==> config.mk <==
export PLATFORM = asap7
export DESIGN_NAME = panel_halt_ctrl
export DESIGN_NICKNAME = d
export VERILOG_FILES = /design/src/rtl/rv523_panel_pkg.sv /design/src/rtl/panel_debounce.sv /design/src/rtl/panel_halt_ctrl.sv
export SDC_FILE = /design/constraint.sdc
export NUM_CORES = 1
export LEC_CHECK = 0
export ABC_CLOCK_PERIOD_IN_PS = 240
export BUFFER_PORTS_ARGS = -buffer_cell BUFx2_ASAP7_75t_R
export CORE_ASPECT_RATIO = 1.25
export CORE_MARGIN = 2
export CORE_UTILIZATION = 40
export CORNER = BC
export CTS_CLUSTER_SIZE = 30
export DETAILED_ROUTE_END_ITERATION = 10
export SETUP_SLACK_MARGIN = 2.0
export SLEW_MARGIN = 20
export SYNTH_ARGS = -nofsm -noshare
export SYNTH_HDL_FRONTEND = slang
export SYNTH_SLANG_ARGS = --single-unit
==> constraint.sdc <==
# times in ps, capacitances in fF
create_clock -name clk -period 240 [get_ports clk]
set_clock_uncertainty 15 [all_clocks]
set_input_delay 48 -clock clk [delete_from_list [all_inputs] [get_ports clk]]
set_output_delay 48 -clock clk [all_outputs]
set_load 1 [all_outputs]
==> src/rtl/rv523_panel_pkg.sv <==
// Shared state encoding, timing defaults and counter sizing for the
// front-panel run/halt/single-step controller.
package rv523_panel_pkg;

    typedef enum logic [2:0] {
        ST_HALTED     = 3'd0,
        ST_PULSE_RUN  = 3'd1,
        ST_RUNNING    = 3'd2,
        ST_PULSE_HALT = 3'd3,
        ST_STEP       = 3'd4
    } panel_state_e;

    localparam int DEBOUNCE_CYCLES_DEF = 16;
    localparam int PULSE_CYCLES_DEF    = 2;

    // Bits needed to hold the values 0..n-1, never fewer than one.
    function automatic int cntWidth(input int n);
        return (n > 2) ? $clog2(n) : 1;
    endfunction

endpackage

==> src/rtl/panel_debounce.sv <==
// One panel button: 2-flop synchronizer, stability counter and a
// single-cycle press event on each accepted release-to-pressed transition.
module panel_debounce
    import rv523_panel_pkg::*;
#(
    parameter int DEBOUNCE_CYCLES = DEBOUNCE_CYCLES_DEF
) (
    input  logic clk,
    input  logic rst_n,
    input  logic btn_n_i,
    output logic press_o
);

    localparam int DW = cntWidth(DEBOUNCE_CYCLES);
    localparam logic [DW-1:0] CNT_LAST = DW'(DEBOUNCE_CYCLES - 1);

    logic          syncMeta_q;
    logic          syncOut_q;
    logic          level_q;
    logic          press_q;
    logic [DW-1:0] stableCnt_q;

    // The level only moves after the synchronized input has disagreed with it
    // for DEBOUNCE_CYCLES consecutive samples; any agreement restarts the count.
    always_ff @(posedge clk) begin
        if (!rst_n) begin
            syncMeta_q  <= 1'b1;
            syncOut_q   <= 1'b1;
            level_q     <= 1'b1;
            press_q     <= 1'b0;
            stableCnt_q <= '0;
        end else begin
            syncMeta_q <= btn_n_i;
            syncOut_q  <= syncMeta_q;
            press_q    <= 1'b0;
            if (syncOut_q == level_q) begin
                stableCnt_q <= '0;
            end else if (stableCnt_q == CNT_LAST) begin
                level_q     <= syncOut_q;
                press_q     <= ~syncOut_q;
                stableCnt_q <= '0;
            end else begin
                stableCnt_q <= stableCnt_q + DW'(1);
            end
        end
    end

    assign press_o = press_q;

endmodule

==> src/rtl/panel_halt_ctrl.sv <==
// Run/halt/single-step controller driving the halt SR latch with timed
// active-low pulses and checking that the latch follows each command.
module panel_halt_ctrl
    import rv523_panel_pkg::*;
#(
    parameter int DEBOUNCE_CYCLES = DEBOUNCE_CYCLES_DEF,
    parameter int PULSE_CYCLES    = PULSE_CYCLES_DEF
) (
    input  logic       clk,
    input  logic       rst_n,
    input  logic       btn_run_n,
    input  logic       btn_halt_n,
    input  logic       btn_step_n,
    input  logic       latch_q,
    output logic       latch_nS,
    output logic       latch_nR,
    output logic       cpu_clk_en,
    output logic [2:0] state_o,
    output logic       fault
);

    localparam int PW = cntWidth(PULSE_CYCLES + 1);
    localparam logic [PW-1:0] PULSE_LAST  = PW'(PULSE_CYCLES - 1);
    localparam logic [PW-1:0] PULSE_CHECK = PW'(PULSE_CYCLES);

    logic runPress;
    logic haltPress;
    logic stepPress;

    panel_debounce #(.DEBOUNCE_CYCLES(DEBOUNCE_CYCLES)) u_dbRun (
        .clk(clk), .rst_n(rst_n), .btn_n_i(btn_run_n), .press_o(runPress)
    );
    panel_debounce #(.DEBOUNCE_CYCLES(DEBOUNCE_CYCLES)) u_dbHalt (
        .clk(clk), .rst_n(rst_n), .btn_n_i(btn_halt_n), .press_o(haltPress)
    );
    panel_debounce #(.DEBOUNCE_CYCLES(DEBOUNCE_CYCLES)) u_dbStep (
        .clk(clk), .rst_n(rst_n), .btn_n_i(btn_step_n), .press_o(stepPress)
    );

    panel_state_e  state_q;
    logic [PW-1:0] pulseCnt_q;
    logic          nS_q;
    logic          nR_q;
    logic          clkEn_q;
    logic          fault_q;

    // Pulse states count 0..PULSE_CYCLES-1 with the pin low, then spend one
    // cycle at PULSE_CHECK with the pin released before judging latch_q.
    always_ff @(posedge clk) begin
        if (!rst_n) begin
            state_q    <= ST_HALTED;
            pulseCnt_q <= '0;
            nS_q       <= 1'b0;
            nR_q       <= 1'b1;
            clkEn_q    <= 1'b0;
            fault_q    <= 1'b0;
        end else begin
            nS_q    <= 1'b1;
            nR_q    <= 1'b1;
            clkEn_q <= 1'b0;
            case (state_q)
                ST_HALTED: begin
                    if (runPress && !haltPress) begin
                        state_q    <= ST_PULSE_RUN;
                        nR_q       <= 1'b0;
                        pulseCnt_q <= '0;
                    end else if (stepPress && !haltPress) begin
                        state_q <= ST_STEP;
                        clkEn_q <= 1'b1;
                    end
                end
                ST_STEP: begin
                    state_q <= ST_HALTED;
                end
                ST_PULSE_RUN: begin
                    if (pulseCnt_q == PULSE_CHECK) begin
                        if (latch_q) begin
                            fault_q    <= 1'b1;
                            state_q    <= ST_PULSE_HALT;
                            nS_q       <= 1'b0;
                            pulseCnt_q <= '0;
                        end else begin
                            state_q <= ST_RUNNING;
                            clkEn_q <= 1'b1;
                        end
                    end else begin
                        pulseCnt_q <= pulseCnt_q + PW'(1);
                        nR_q       <= (pulseCnt_q == PULSE_LAST);
                    end
                end
                ST_RUNNING: begin
                    if (haltPress || latch_q) begin
                        if (latch_q) begin
                            fault_q <= 1'b1;
                        end
                        state_q    <= ST_PULSE_HALT;
                        nS_q       <= 1'b0;
                        pulseCnt_q <= '0;
                    end else begin
                        clkEn_q <= 1'b1;
                    end
                end
                ST_PULSE_HALT: begin
                    if (pulseCnt_q == PULSE_CHECK) begin
                        if (!latch_q) begin
                            fault_q <= 1'b1;
                        end
                        state_q <= ST_HALTED;
                    end else begin
                        pulseCnt_q <= pulseCnt_q + PW'(1);
                        nS_q       <= (pulseCnt_q == PULSE_LAST);
                    end
                end
                default: begin
                    state_q <= ST_HALTED;
                end
            endcase
        end
    end

    assign latch_nS   = nS_q;
    assign latch_nR   = nR_q;
    assign cpu_clk_en = clkEn_q;
    assign state_o    = state_q;
    assign fault      = fault_q;

endmodule

==> metrics.md, run 1 <==
| Metric | Value |
|---|---|
| Outcome | `finished, final reports clean` |
| Headroom to the max-slew limit | `0.742` |
| Ys Warns | `1` |
| Clk slew on worst S/H paths | `23 ps` |
| Final setup violation count | `0` |
| Comb power frac | `0.034` |
| CTS buffer count | `5` |
| Number of vias per cell | `5.77` |
| Part of the cycle the worst path needs | `0.844` |
| Mean post-synth cell area | `0.137 um2` |
| Die Span Y | `12.1 um` |
| Fin. max-slew vios | `0` |
| Largest net degree at the start of global routing | `29` |
| GRT Residual Overflow | `0` |
| Synthesized net count | `160` |
| Wire per inst | `1.34 um` |
| Setup TNS after final layout | `0 ps` |
| Min Tclk post-route | `203 ps` |
| Peak VDD IR | `2.21 mV` |
| Hold Crit Depth | `2` |
| Starting density of the core | `0.418` |
| Worst Hold Class | `primary input to register` |
| Vias | `1,310` |
| Cell-internal power | `0.290 mW` |
| R2r worst-path depth | `5` |
| GPL Wtd Cong | `0.518` |
| Fin nets | `174` |
| Die Span X | `10.5 um` |
| Hold Buf Count CTS | `0` |
| Leakage | `14.7 nW` |
| Worst path required time | `177 ps` |
| DRT iter0 DRCs | `18` |
| Setup bufs post-CTS | `0` |
| Switch share | `0.219` |
| Die area | `127 um2` |
| Post-CTS Resized | `0` |
| RSZ-0062 raised after global routing | `no` |
| Critical path fanouts, max | `12` |
| Switching Power | `0.0813 mW` |
| Ports | `13` |
| N_diodes | `0` |
| Residual DRC count | `0` |
| Power Density | `15,600 mW/mm2` |
| Total Wirelength | `305 um` |
| Ratio of cells with drive above 1 in the final layout | `0.320` |
| Peak Freq | `4940 MHz` |
| Layout area overhead | `13.1%` |
| Worst path arrival time | `140 ps` |
| CTS Root Cell | `BUFx2` |
| First-pass GRT wire length | `534 um` |
| CTS tree | `done` |
| Drt pass-1 iters | `2` |
| Core area | `50.3 um2` |
| Clk pwr share | `0.401` |
| Setup crit end kind | `output pin` |
| Max_cap viols | `0` |
| Seq/Total Area, Yosys | `0.458` |
| Global Route Usage Sum | `0.0313` |
| Final hold violations | `0` |
| Post-route antenna net violation count | `0` |
| Vias in the first global route | `1,231` |
| Netlist Area Pre-Place | `21.0 um2` |
| H-tree depth | `2` |
| Post-DP HPWL | `225 um` |
| Startpoint types | `register` |
| Post-synthesis cell type count | `25` |
| FF+latch count, synth | `33` |
| Setup CP Type | `register to output pin` |
| R2r setup slk | `45 ps` |
| Clock sinks | `33` |
| Worst Tran Pin Value | `82.4 ps` |
| Worst-case clock buffer depth | `2` |
| Cells after Synth | `154` |
| # rows | `29` |
| Port Buf Inserts | `12` |
| Sequential power share | `0.565` |
| Final Power | `0.371 mW` |
| Worst-Skew Late Latency | `38 ps` |
==> worst paths after layout <==
check,from,to
max reg2reg,state_o[0],pulseCnt_q[1]
min reg2reg,u_dbRun.syncMeta_q,u_dbRun.syncOut_q
min,btn_step_n,u_dbStep.syncMeta_q
max,state_o[2],state_o[2]
==> stage by stage <==
step                      std cells  setup slack [ps]  utilization  hold slack [ps]  area [um2]
after floorplan                 154              59.3            -             15.4        21.0
after global placement          219              42.5        0.456             15.9        22.9
after detailed placement        219              40.3        0.456             16.1        22.9
after CTS                       227              36.9        0.473             5.56        23.8
after global routing            227              32.1        0.473             4.40        23.8
final                           227              37.4        0.473             6.73        23.8
==> cells in the final DEF (no fill, tap or decap), drive strengths merged, types with 2 or more instances in the layout <==
| cell | n |
|---|---|
| OA211 | 5 |
| INV | 16 |
| AND4 | 7 |
| AOI21 | 5 |
| OA21 | 5 |
| DFFHQN | 33 |
| AO21 | 7 |
| AND2 | 8 |
| OR2 | 3 |
| OR3 | 7 |
| NAND2 | 9 |
| AND3 | 16 |
| BUF | 21 |
| OAI21 | 6 |
| OR4 | 2 |
| XOR2 | 6 |
| NOR2 | 10 |
==> registers in the layout, summed over array words and instances (netlist names), 2 cells and up <==
register	flops
pulseCnt_q	2
state_o	3
u_dbStep.stableCnt_q	4
u_dbRun.stableCnt_q	4
u_dbHalt.stableCnt_q	4
==> Yosys cell counts <==
cell,instances,share of area
AND2x2,8,0.033
AND3x1,16,0.067
AND4x1,6,0.029
AND4x2,1,0.0055
AND5x1,1,0.0055
AO21x1,7,0.029
AO32x1,1,0.0055
AOI21x1,5,0.028
BUFx2,2,0.0069
BUFx6f,4,0.028
DFFHQNx1,33,0.46
INVx1,13,0.027
INVx2,3,0.0083
NAND2x1,9,0.037
NOR2x1,10,0.042
OA211x2,5,0.028
OA21x2,5,0.024
OAI21x1,6,0.033
OR2x2,3,0.012
OR3x1,6,0.025
OR3x4,1,0.0062
OR4x1,1,0.0049
OR4x2,1,0.0055
OR5x1,1,0.0055
XOR2x2,6,0.046
==> worst max-delay path: stages, from the launching register on <==
cell      delay (ps)
DFFHQNx1          67
INVx2             17
BUFx2             18
==> power by group through the flow <==
stage          sequential [mW]  combinational, mW  clock, mW
2_1_floorplan            0.218             0.0108          0
3_5_place_dp             0.218             0.0128          0
6_report                 0.210             0.0127      0.149
3_3_place_gp             0.218             0.0128          0
5_1_grt                  0.210             0.0135      0.156
4_1_cts                  0.210             0.0129      0.151
==> routing by layer <==
| metal | GRT usage | share of wire | routed length [um] |
|---|---|---|---|
| M7 | 0 | 0 | 0 |
| M6 | 0 | 0 | 0 |
| M5 | 0.0105 | 0.020 | 6 |
| M4 | 0.0174 | 0.082 | 25 |
| M3 | 0.0632 | 0.49 | 149 |
| M2 | 0.0612 | 0.41 | 124 |
==> final cells by class <==
cell class / instances / area, um2
Clock buffer: 8 / 0.831
Fill cell: 251 / 26.5
Inverter: 16 / 0.744
Multi-Input combinational cell: 99 / 9.93
Sequential cell: 33 / 9.62
Tap cell: 58 / 1.69
Timing Repair Buffer: 13 / 0.962
==> cell families after synthesis <==
group | after synthesis | share of synthesized area
buffers and inverters | 22 | 0.0700
and+or+nand+nor | 64 | 0.279
AOI/OAI and AO/OA | 29 | 0.148
DFF | 33 | 0.458
xor gates and xnor gates | 6 | 0.0458
Note: power is estimated with default switching activity, not from simulation.
==> run 2: changes to the inputs <==
ABC_CLOCK_PERIOD_IN_PS = 164   (was 240)
clock period = 164 ps   (was 240 ps; I/O delays follow)
==> metrics.md, run 2 (synthesis results as in run 1) <==
| Metric | Value |
|---|---|
| Outcome | `finished with violations` |
| Failing checks | `negative setup slack` |
| Worst path arrival time | `129 ps` |
| Core area | `50.3 um2` |
| Post-route antenna net violation count | `0` |
| Critical path fanouts, max | `7` |
| Post-DP HPWL | `264 um` |
| Fill cells | `265` |
| GRT Residual Overflow | `0` |
| # rows | `29` |
| N_diodes | `0` |
| Hold path startpoint | `btn_halt_n` |
| Setup TNS after final layout | `-72.5 ps` |
| Drt pass-1 iters | `2` |
| Most frequent cells in the layout | `31 x DFFHQNx1, 27 x BUFx3, 18 x BUFx2` |
| CTS buffer count | `5` |
| Wire per inst | `1.34 um` |
| Post-place setup slack | `-22.4 ps` |
| Core Util, Final | `0.550` |
| Ratio of cells with drive above 1 in the final layout | `0.471` |
| Startpoint types | `register` |
| Part of the cycle the worst path needs | `1.08` |
| Hold endpoint | `u_dbHalt.syncMeta_q` |
| Starting density of the core | `0.418` |
| First-pass GRT wire length | `593 um` |
| Largest regs | `u_dbHalt.stableCnt_q: 4 flops, u_dbRun.stableCnt_q: 4 flops, u_dbStep.stableCnt_q: 4 flops` |
| Hold slack | `3.45 ps` |
| Clk slew on worst S/H paths | `23 ps` |
| Number of vias per cell | `5.50` |
| R2r worst-path depth | `7` |
| H-tree depth | `2` |
| Final setup violation count | `9` |
| Residual DRC count | `0` |
| Ports | `13` |
| Most common cell after layout, fill and taps aside | `DFFHQNx1` |
| CTS Root Cell | `BUFx2` |
| R2r endpoint | `state_o[0]` |
| Largest net degree at the start of global routing | `26` |
| Setup ws final | `-12.6 ps` |
| Fin. max-slew vios | `0` |
| Leakage | `21.0 nW` |
| Setup CP Type | `register to output pin` |
| Total Wirelength | `353 um` |
| Die Span Y | `12.1 um` |
| GPL Wtd Cong | `0.528` |
| RSZ-0062 raised after global routing | `yes` |
| Layout area overhead | `31.6%` |
| Headroom to the max-slew limit | `0.781` |
| Clk pwr share | `0.343` |
| Worst path required time | `116 ps` |
| Worst-case clock buffer depth | `2` |
| Clock sinks | `33` |
| Placed cell count | `244` |
| Comb power frac | `0.046` |
| Final Power | `0.500 mW` |
| Worst Hold Class | `primary input to register` |
| Peak VDD IR | `4.87 mV` |
| Fin nets | `211` |
| DRT iter0 DRCs | `14` |
| Power Density | `18,100 mW/mm2` |
| Final hold violations | `0` |
| Global Route Usage Sum | `0.0349` |
| Peak Freq | `5660 MHz` |
| Hold Crit Depth | `3` |
| Switching Power | `0.118 mW` |
| Min Tclk post-route | `177 ps` |
| CTS tree | `done` |
| Dpl cell area | `25.2 um2` |
| Cell-internal power | `0.382 mW` |
| Die area | `127 um2` |
| Max_cap viols | `0` |
| Vias | `1,451` |
| Switch share | `0.237` |
| Sequential power share | `0.611` |
| Worst r2r src | `state_o[1]` |
| Die Span X | `10.5 um` |
| Worst-Skew Late Latency | `37 ps` |
| Vias in the first global route | `1,399` |
| Post-Layout Cell Count | `264` |
| Worst Tran Pin Value | `70.2 ps` |
| Port Buf Inserts | `12` |
| R2r setup slk | `-10 ps` |
| Design area | `27.7 um2` |
| Setup crit end kind | `output pin` |
run 2: power groups by stage:
stage / combinational, mW / clock, mW / sequential, mW
2_1_floorplan: 0.0159 / 0 / 0.319
3_3_place_gp: 0.0211 / 0 / 0.318
3_5_place_dp: 0.0214 / 0 / 0.318
4_1_cts: 0.0229 / 0.176 / 0.306
5_1_grt: 0.0240 / 0.186 / 0.306
6_report: 0.0228 / 0.172 / 0.306
run 2: repair_timing:
item	4_1_cts	5_1_grt
gates resized for setup	12	9
hold endpoints to repair	3	0
cloned	0	0
endpoints found under the setup margin	9	11
hold buffers	3	0
pin swaps	5	7
setup buffers	7	2
run 2: metal layers:
| layer | track usage | vias to the layer above | wire length (um) |
|---|---|---|---|
| M1 | - | 624 | - |
| M2 | 0.0687 | 770 | 143 |
| M3 | 0.0715 | 46 | 178 |
| M4 | 0.0174 | 11 | 25 |
| M5 | 0.0121 | 0 | 6 |
| M6 | 0 | 0 | 0 |
| M7 | 0 | - | 0 |
run 2: cell type report:
type	instances	area, um2	share of cell area
Clock buffer	7	0.554	0.0200
Clock inverter	1	0.0729	0.00264
Inverter	16	0.802	0.0290
Multi-Input combinational cell	99	10.0	0.363
Sequential cell	33	9.65	0.349
Tap cell	58	1.69	0.0611
Timing Repair Buffer	50	4.84	0.175
run 2: critical path, stage by stage (launching register included):
cell	delay (ps)
DFFHQNx2	56
INVx2	11
BUFx6f	13
BUFx6f	10
run 2: worst max path at each step:
stage                           from             to  slack (ps)  cells past startpoint
after floorplan           state_o[1]  pulseCnt_q[1]         -10                      6
after global placement    state_o[0]  pulseCnt_q[1]         -20                      5
after detailed placement  state_o[0]  pulseCnt_q[1]         -22                      5
after CTS                 state_o[0]     state_o[0]         -14                      3
after global routing      state_o[0]     state_o[0]         -17                      3
final                     state_o[0]     state_o[0]         -13                      3
==> run 3: changes to the inputs <==
CORE_ASPECT_RATIO = 2   (was 1.25)
SKIP_CTS_REPAIR_TIMING = 1   (was unset)
==> metrics.md, run 3 (synthesis results as in run 1) <==
| Metric | Value |
|---|---|
| Post-place setup slack | `-18.1 ps` |
| Outcome | `finished with violations` |
| Placed cell count | `261` |
| Final hold violations | `0` |
| Peak VDD IR | `5.74 mV` |
| Global Route Usage Sum | `0.0358` |
| Post-Layout Cell Count | `277` |
| Clock sinks | `33` |
| RSZ-0062 raised after global routing | `yes` |
| First-pass GRT wire length | `626 um` |
| Die Span X | `9.13 um` |
| N_diodes | `0` |
| H-tree depth | `2` |
| Final Power | `0.491 mW` |
| GPL Wtd Cong | `0.501` |
| Largest regs | `u_dbHalt.stableCnt_q: 4 flops, u_dbRun.stableCnt_q: 4 flops, u_dbStep.stableCnt_q: 4 flops` |
| Part of the cycle the worst path needs | `1.13` |
| Most common cell after layout, fill and taps aside | `DFFHQNx1` |
| Worst Hold Class | `primary input to register` |
| CTS tree | `done` |
| Wire length on M3 | `230 um` |
| Headroom to the max-slew limit | `0.821` |
| Failing checks | `negative setup slack` |
| Min Tclk post-route | `185 ps` |
| Worst path arrival time | `207 ps` |
| Power Density | `17,800 mW/mm2` |
| Most frequent cells in the layout | `29 x DFFHQNx1, 27 x BUFx3, 18 x BUFx2` |
| Worst-case clock buffer depth | `2` |
| Final setup violation count | `10` |
| Number of vias per cell | `5.32` |
| Leakage | `20.5 nW` |
| Starting density of the core | `0.419` |
| Setup ws final | `-21.4 ps` |
| Ratio of cells with drive above 1 in the final layout | `0.458` |
| Die area | `130 um2` |
| Setup CP Type | `register to register` |
| Ports | `13` |
| Peak Freq | `5390 MHz` |
| Wire per inst | `1.44 um` |
| WL M2 | `129 um` |
| Worst path required time | `185 ps` |
| Worst Tran Pin Value | `57.3 ps` |
| Post-DP HPWL | `296 um` |
| Top Layer Used | `M5` |
| Layout area overhead | `31.6%` |
| Port Buf Inserts | `12` |
| Setup crit end kind | `register` |
| Critical path fanouts, max | `3` |
| Residual DRC count | `0` |
| Worst-Skew Late Latency | `37 ps` |
| GRT Residual Overflow | `0` |
| Max_cap viols | `0` |
| Die Span Y | `14.3 um` |
| Clk slew on worst S/H paths | `22 ps` |
| CTS Root Cell | `BUFx2` |
| Largest net degree at the start of global routing | `22` |
| Vias | `1,474` |
| Core area | `50.2 um2` |
| Startpoint types | `register` |
| Fin nets | `209` |
| Vias in the first global route | `1,461` |
| # rows | `37` |
| CTS buffer count | `5` |
| Fin. max-slew vios | `0` |
| Drt pass-1 iters | `3` |
| Total Wirelength | `398 um` |
| R2r setup slk | `-21 ps` |
| Post-route antenna net violation count | `0` |
| DRT iter0 DRCs | `22` |
| WL M4 | `21 um` |
run 3: cell types whose count changed in the layout (fill, tap and decap cells not counted), sizes merged:
| cell | change |
|---|---|
| BUF | -2 |
| INV | -1 |
run 3: worst paths after layout:
path | start | endpoint | cells past startpoint
max | state_o[1] | pulseCnt_q[1] | 6
min | btn_halt_n | u_dbHalt.syncMeta_q | 3
max reg2reg | state_o[1] | pulseCnt_q[1] | 6
min reg2reg | u_dbHalt.syncMeta_q | u_dbHalt.syncOut_q | 1
run 3: critical path, stage by stage, from the launching register on:
cell,delay (ps)
DFFHQNx2,47
BUFx3,18
BUFx3,13
AND5x1,17
OR5x1,35
AO21x1,17
AO32x1,21
run 3: cell type report:
class                           count  area (um2)
Fill cell                         259        22.5
Sequential cell                    33        9.68
Multi-Input combinational cell     99        9.93
Timing Repair Buffer               48        4.55
Clock buffer                        7       0.554
Inverter                           16       0.787
Tap cell                           74        2.16
run 3: per-stage QoR:
step | util | hold slack (ps) | setup TNS (ps) | cell area (um2)
5_1_grt | 0.551 | 1.71 | -153 | 27.7
2_1_floorplan | - | 15.4 | -13.7 | 21.1
4_1_cts | 0.524 | -8.57 | -120 | 26.3
6_report | 0.551 | 4.00 | -127 | 27.7
3_5_place_dp | 0.513 | 16.2 | -67.8 | 25.7
3_3_place_gp | 0.513 | 15.9 | -58.9 | 25.7
run 3: metal layers:
metal,GRT usage,vias to the layer above
M1,-,619
M5,0.0204,0
M7,0,-
M4,0.0139,13
M6,0,0
M3,0.0804,57
M2,0.0582,785
run 3: where the power goes:
part / switching [mW] / internal (mW) / total [mW]
logic: 0.0112 / 0.0117 / 0.0229
registers: 0.00235 / 0.304 / 0.306
clock network: 0.0984 / 0.0635 / 0.162
total: 0.112 / 0.379 / 0.491
